$ cat config.mk
export PLATFORM = ihp-sg13g2
export DESIGN_NAME = systolic_array
export DESIGN_NICKNAME = d
export VERILOG_FILES = /design/src/rtl/systolic_array_pkg.sv /design/src/rtl/systolic_pe.sv /design/src/rtl/systolic_array.sv
export SDC_FILE = /design/constraint.sdc
export NUM_CORES = 2
export LEC_CHECK = 0
export CAP_MARGIN = 20
export CORE_MARGIN = 20
export CORE_UTILIZATION = 58
export CTS_CLUSTER_SIZE = 6
export DETAILED_ROUTE_END_ITERATION = 7
export DONT_BUFFER_PORTS = 1
export GPL_TIMING_DRIVEN = 0
export PLACE_DENSITY = 0.73
export SLEW_MARGIN = 20
export SYNTH_ARGS = -nofsm -noshare
export SYNTH_HDL_FRONTEND = slang
export SYNTH_SLANG_ARGS = --single-unit
$ cat constraint.sdc
create_clock -name clk -period 5.4 [get_ports clk]
set_input_delay 0.27 -clock clk [delete_from_list [all_inputs] [get_ports clk]]
set_output_delay 0.27 -clock clk [all_outputs]
set_load 0.01 [all_outputs]
$ cat src/rtl/systolic_array_pkg.sv
// Shared widths, FP16 field positions and exponent bias for the bit-serial systolic array.
package systolic_array_pkg;
  localparam int ACT_WIDTH  = 16;
  localparam int ACC_WIDTH  = 32;
  localparam int EXP_WIDTH  = 5;
  localparam int PREC_WIDTH = 4;

  localparam int FP16_SIGN_BIT = 15;
  localparam int FP16_EXP_MSB  = 14;
  localparam int FP16_EXP_LSB  = 10;
  localparam int FP16_MAN_MSB  = 9;
  localparam int FP16_BIAS     = 15;
endpackage

$ cat src/rtl/systolic_pe.sv
// One processing element: FP16 activation times a bit-serial signed weight, accumulated at a
// shared output exponent; activation passes right, weight bit and valid pass down, one register each.
module systolic_pe
  import systolic_array_pkg::*;
#(
  parameter int ACT_WIDTH = systolic_array_pkg::ACT_WIDTH,
  parameter int ACC_WIDTH = systolic_array_pkg::ACC_WIDTH
) (
  input  logic                  clk,
  input  logic                  rst,
  input  logic [PREC_WIDTH-1:0] precision,
  input  logic [EXP_WIDTH-1:0]  exp_set,
  input  logic [ACT_WIDTH-1:0]  act,
  input  logic                  w_bit,
  input  logic                  vld,
  output logic [ACT_WIDTH-1:0]  act_q,
  output logic                  w_q,
  output logic                  vld_q,
  output logic [ACC_WIDTH-1:0]  acc,
  output logic [EXP_WIDTH-1:0]  exp_q
);
  logic                  f_sign;
  logic [EXP_WIDTH-1:0]  f_exp;
  logic [FP16_MAN_MSB:0] f_man;
  logic [EXP_WIDTH-1:0]  e_eff;
  logic [ACC_WIDTH-1:0]  mag;
  logic signed [ACC_WIDTH-1:0] signed_m;
  logic signed [ACC_WIDTH-1:0] aligned;
  logic signed [6:0]     sh;
  logic [5:0]            shr;
  logic [PREC_WIDTH-1:0] bit_cnt;
  logic [PREC_WIDTH-1:0] p;
  logic                  start;
  logic                  last;
  logic [ACC_WIDTH-1:0]  term;
  logic [ACC_WIDTH-1:0]  delta;
  logic [ACC_WIDTH-1:0]  acc_nxt;

  assign f_sign = act[FP16_SIGN_BIT];
  assign f_exp  = act[FP16_EXP_MSB:FP16_EXP_LSB];
  assign f_man  = act[FP16_MAN_MSB:0];

  // A new run begins only at a weight boundary, so a pause mid-weight resumes the same weight.
  assign start = vld && !vld_q && (bit_cnt == '0);
  assign p     = start ? '0 : bit_cnt;
  assign last  = (p == precision - PREC_WIDTH'(1));

  always_comb begin
    e_eff    = (f_exp == '0) ? EXP_WIDTH'(1) : f_exp;
    mag      = ACC_WIDTH'({(f_exp != '0), f_man});
    signed_m = f_sign ? -mag : mag;
    sh       = $signed({2'b00, e_eff}) - $signed({2'b00, exp_set});
    shr      = 6'(-sh);
    aligned  = (sh >= 0) ? (signed_m <<< sh[5:0]) : (signed_m >>> shr);
    term     = aligned <<< p;
    delta    = !w_bit ? '0 : (last ? -term : term);
    acc_nxt  = (start ? '0 : acc) + delta;
  end

  always_ff @(posedge clk) begin
    if (rst) begin
      act_q   <= '0;
      w_q     <= 1'b0;
      vld_q   <= 1'b0;
      acc     <= '0;
      exp_q   <= '0;
      bit_cnt <= '0;
    end else begin
      act_q <= act;
      w_q   <= w_bit;
      vld_q <= vld;
      if (vld) begin
        acc     <= acc_nxt;
        bit_cnt <= last ? '0 : p + PREC_WIDTH'(1);
      end
      if (start) exp_q <= exp_set;
    end
  end
endmodule

$ cat src/rtl/systolic_array.sv
// N x N bit-serial systolic array: skewed FIFO read enables, PE grid, and a done pulse one
// cycle after the bottom-right PE's valid falls (requires N >= 2).
module systolic_array
  import systolic_array_pkg::*;
#(
  parameter int ACT_WIDTH = systolic_array_pkg::ACT_WIDTH,
  parameter int ACC_WIDTH = systolic_array_pkg::ACC_WIDTH,
  parameter int N         = 2
) (
  input  logic                  clk,
  input  logic                  rst,
  input  logic                  active,
  input  logic [PREC_WIDTH-1:0] precision,
  input  logic [EXP_WIDTH-1:0]  exp_set,
  input  logic [ACT_WIDTH-1:0]  act_in [N],
  input  logic [N-1:0]          w_in,
  output logic                  done,
  output logic [EXP_WIDTH-1:0]  exp_out [N*N],
  output logic [ACC_WIDTH-1:0]  acc_out [N*N],
  output logic [N-1:0]          active_row,
  output logic [N-1:0]          active_column
);
  logic [N-2:0]         dly_q;
  logic [N-1:0]         skew;
  logic [ACT_WIDTH-1:0] act_h [N*(N+1)];
  logic                 w_v   [(N+1)*N];
  logic                 vld_v [(N+1)*N];
  logic                 last_in;
  logic                 last_q;

  assign skew          = {dly_q, active & ~rst};
  assign active_row    = skew;
  assign active_column = skew;

  always_ff @(posedge clk) begin
    if (rst) dly_q <= '0;
    else     dly_q <= skew[N-2:0];
  end

  for (genvar i = 0; i < N; i++) begin : g_edge
    assign act_h[i*(N+1)] = act_in[i];
    assign w_v[i]         = w_in[i];
    assign vld_v[i]       = skew[i];
  end

  for (genvar i = 0; i < N; i++) begin : g_row
    for (genvar j = 0; j < N; j++) begin : g_col
      systolic_pe #(
        .ACT_WIDTH (ACT_WIDTH),
        .ACC_WIDTH (ACC_WIDTH)
      ) u_pe (
        .clk       (clk),
        .rst       (rst),
        .precision (precision),
        .exp_set   (exp_set),
        .act       (act_h[i*(N+1)+j]),
        .w_bit     (w_v[i*N+j]),
        .vld       (vld_v[i*N+j]),
        .act_q     (act_h[i*(N+1)+j+1]),
        .w_q       (w_v[(i+1)*N+j]),
        .vld_q     (vld_v[(i+1)*N+j]),
        .acc       (acc_out[i*N+j]),
        .exp_q     (exp_out[i*N+j])
      );
    end
  end

  assign last_in = vld_v[(N-1)*N + N-1];
  assign last_q  = vld_v[N*N + N-1];

  always_ff @(posedge clk) begin
    if (rst) done <= 1'b0;
    else     done <= last_q & ~last_in;
  end
endmodule

==> run metrics <==
outcome=finished with violations; failing checks=max-fanout violations, negative setup slack; Final Max Tran Viols=0; worst path required time=5560 ps; CTS tree=built; first-pass GRT wire length=388000 µm; worst flop-to-flop path endpoint=g_row[1].g_col[1].u_pe.acc[22]; Die X=411.6 µm; GRT Util Overall=0.1910; share of cells above drive strength 1=0.1353; share of the synthesized area in the top cell type=0.1236; f_max=0.1492 GHz; Crit path top cell by count=buf_8; pins over their fanout limit=1; Die Height=411.6 µm; final setup margin=-1304 ps; post-layout min period=6704 ps; FF-to-FF Start=g_row[1].g_col[0].u_pe.act_q[12]; final instance area=97820 µm²; total number of vias=61.44k; Slew @ Worst Pin=517.4 ps; final-report hold violation count=0; R2R cell count=57; n_taps=0; Top FF cell, synth=dfrbpq_1; Syn Inst Count=7157; end point of the critical path=g_row[1].g_col[1].u_pe.acc[22]; Yosys reg bits=202; routed vias/inst=7.184; critical path's slowest cell=a221oi_1; Final Skew=21.46 ps; Ys Warns=1; CTS Sinks=202; synth unique cells=40; placed cell count=7825; placed cell area=85420 µm²; antenna violations before repair=2; Max Buffers Root-to-Sink=3; leading area contributor after synthesis=dfrbpq_1; Post-Layout Cell Count=8553; worst slack, placed=-2797 ps; CTS Buf Count=43; P per Cell Area=89.02 nW/µm²; vias in the first global route=54.09k; Critical Path Start=g_row[1].g_col[0].u_pe.act_q[12]; critical path class=flop to flop; GPL Wtd Cong=0.5566; Leakage Power=3019 nW; CTS clk-pin slew, worst paths=30 ps; DR DRC count=0; Initial Util=0.5887; RSZ-0062 raised after global routing=yes; area of the mapped netlist=80090 µm²; Worst setup EP type=flop; Area contributors post-synth=dfrbpq_1 12%, o21ai_1 8.5%, a21oi_1 7.1%; Hold WC Path Type=input pin to flop; Die Footprint=169400 µm²; DP HPWL=204500 µm; H-tree Lvls=3; Final setup viols=52; final global-route overflow total=0; crit-path max cell delay=240 ps; Metal2 Wirelength=115000 µm; Metal3 Wirelength=111200 µm; Avg WL per Cell=31.40 µm; synthesized area per cell=11.19 µm²; Ports=199; Clk Latency, worst-skew pair=300 ps; register area share after synthesis=0.1236; synthesis-to-layout area growth=22.15%; worst endpoint data arrival time=6860 ps; Row Count=97; Max-Cap Viols=0; core area=136000 µm²; fin crit share=1.242; CP max FO=8; peak supply drop=0.005160 V; Post-DRT Antenna Nets=0; Rel. slew slack=0.7936; CP Launch Type=flop; Final nets=8593; Metal4 wire len=40650 µm; Design Power=0.008708 W; Worst R2R Setup Slack=-1300 ps; final core occ=0.7190; drt pass-1 iters=5; largest net degree at the start of global routing=9; clock root buffer=buf_16; I/O Buffers=0; total routed wirelength=268600 µm; DR iter-0 viols=6694; fill count=6894
[registers in the layout (all words and copies together) (netlist names)]
register / flops
g_row.g_col.u_pe.acc: 128
done: 1
g_row.g_col.u_pe.exp_q: 20
g_row.g_col.u_pe.bit_cnt: 16
g_row.g_col.u_pe.act_q: 32
g_row.g_col.u_pe.vld_q: 3
g_row.g_col.u_pe.w_q: 2
[worst min-delay path by stage]
stage / startpoint / to / cells past startpoint
2_1_floorplan: g_row[1].g_col[1].u_pe.vld_q / done / 1
3_3_place_gp: g_row[1].g_col[1].u_pe.vld_q / done / 1
3_5_place_dp: g_row[1].g_col[1].u_pe.vld_q / done / 1
4_1_cts: act_in[5] / g_row[1].g_col[0].u_pe.act_q[5] / 2
5_1_grt: act_in[5] / g_row[1].g_col[0].u_pe.act_q[5] / 2
6_report: act_in[5] / g_row[1].g_col[0].u_pe.act_q[5] / 2
[report_power, final]
part / total (W) / switching (W) / internal [W]
registers: 0.00219 / 0.0000621 / 0.00213
logic: 0.00456 / 0.00258 / 0.00197
clock network: 0.00196 / 0.000642 / 0.00132
[cells in the final DEF (no fill, tap or decap), drive strengths merged]
master / instances
antennanp: 1
nor4: 111
and2: 217
xnor2: 176
buf: 2290
nand3b: 39
a221oi: 171
or2: 95
nor2b: 89
nand4: 133
nand2: 746
inv: 203
nand3: 334
nor3: 244
mux2: 249
or4: 32
tiehi: 202
a21oi: 631
mux4: 91
a22oi: 241
and3: 79
and4: 35
or3: 58
nor2: 764
dfrbpq: 202
a21o: 162
xor2: 77
nand2b: 132
o21ai: 749
[stage by stage]
stage	hold slack [ps]	setup TNS, ps
5_1_grt	154.9	-51050
3_3_place_gp	281.4	-30490
6_report	208.0	-35730
4_1_cts	162.6	-21490
2_1_floorplan	268.2	-836.1
3_5_place_dp	282.8	-140480
[per-layer routing]
layer,track usage,up-vias,part of all wire
Metal1,-,27697,-
Metal5,0.0006775,-,0.0065
Metal3,0.2891,5393,0.41
Metal2,0.4560,28100,0.43
Metal4,0.03800,253,0.15
[cell families (layout without fill, tap and decap cells)]
logic type | after synthesis | in the layout | share of synthesized area
AND/OR/NAND/NOR | 3108 | 3108 | 0.3398
AO/OA/AOI/OAI | 1954 | 1954 | 0.2462
buffers and inverters | 1299 | 2493 | 0.1448
multiplexers | 340 | 340 | 0.09972
XOR/XNOR | 253 | 253 | 0.04586
flip-flops | 202 | 202 | 0.1236
other | 1 | 203 | 0.00009063
[cell type report]
type | count | area, µm² | share of cell area
Multi-Input combinational cell | 5655 | 60270 | 0.6161
Buffer | 1020 | 10690 | 0.1093
Tie cell | 202 | 1466 | 0.01499
Sequential cell | 202 | 9908 | 0.1013
Clock inverter | 1 | 7.258 | 0.00007419
Inverter | 202 | 1149 | 0.01174
Antenna cell | 1 | 5.443 | 0.00005564
Clock buffer | 49 | 2223 | 0.02272
Timing Repair Buffer | 1221 | 12100 | 0.1237
[cells in the mapped netlist (16+ instances only)]
master,number
nor2_1,761
mux2_1,249
nand3b_1,39
xor2_1,77
buf_4,165
or4_1,32
nand4_1,133
buf_2,233
o21ai_1,749
and4_1,34
dfrbpq_1,202
nor3_1,228
buf_1,644
nand2b_1,131
buf_8,55
nor3_2,16
a21o_1,162
nor2b_1,88
a221oi_1,171
a22oi_1,241
nand2_1,739
nand3_1,334
or2_1,95
inv_1,192
and3_1,79
xnor2_1,176
mux4_1,91
or3_1,58
and2_1,217
nor4_1,98
a21oi_1,624
[critical path: cells and delay by family, from the launching register on]
family | cells | cell delay [ps]
AND/OR/NAND/NOR | 15 | 1800
buffers and inverters | 24 | 2080
AO/OA/AOI/OAI | 16 | 2040
flip-flops | 1 | 200
multiplexers | 2 | 420
[what timing repair did]
item	4_1_cts	5_1_grt
hold buffers	0	0
pin swaps	303	383
setup endpoints to repair	91	64
setup buffers	540	322
gates resized for setup	501	393
hold endpoints to repair	0	0
Power figures use the tool's default switching activity.
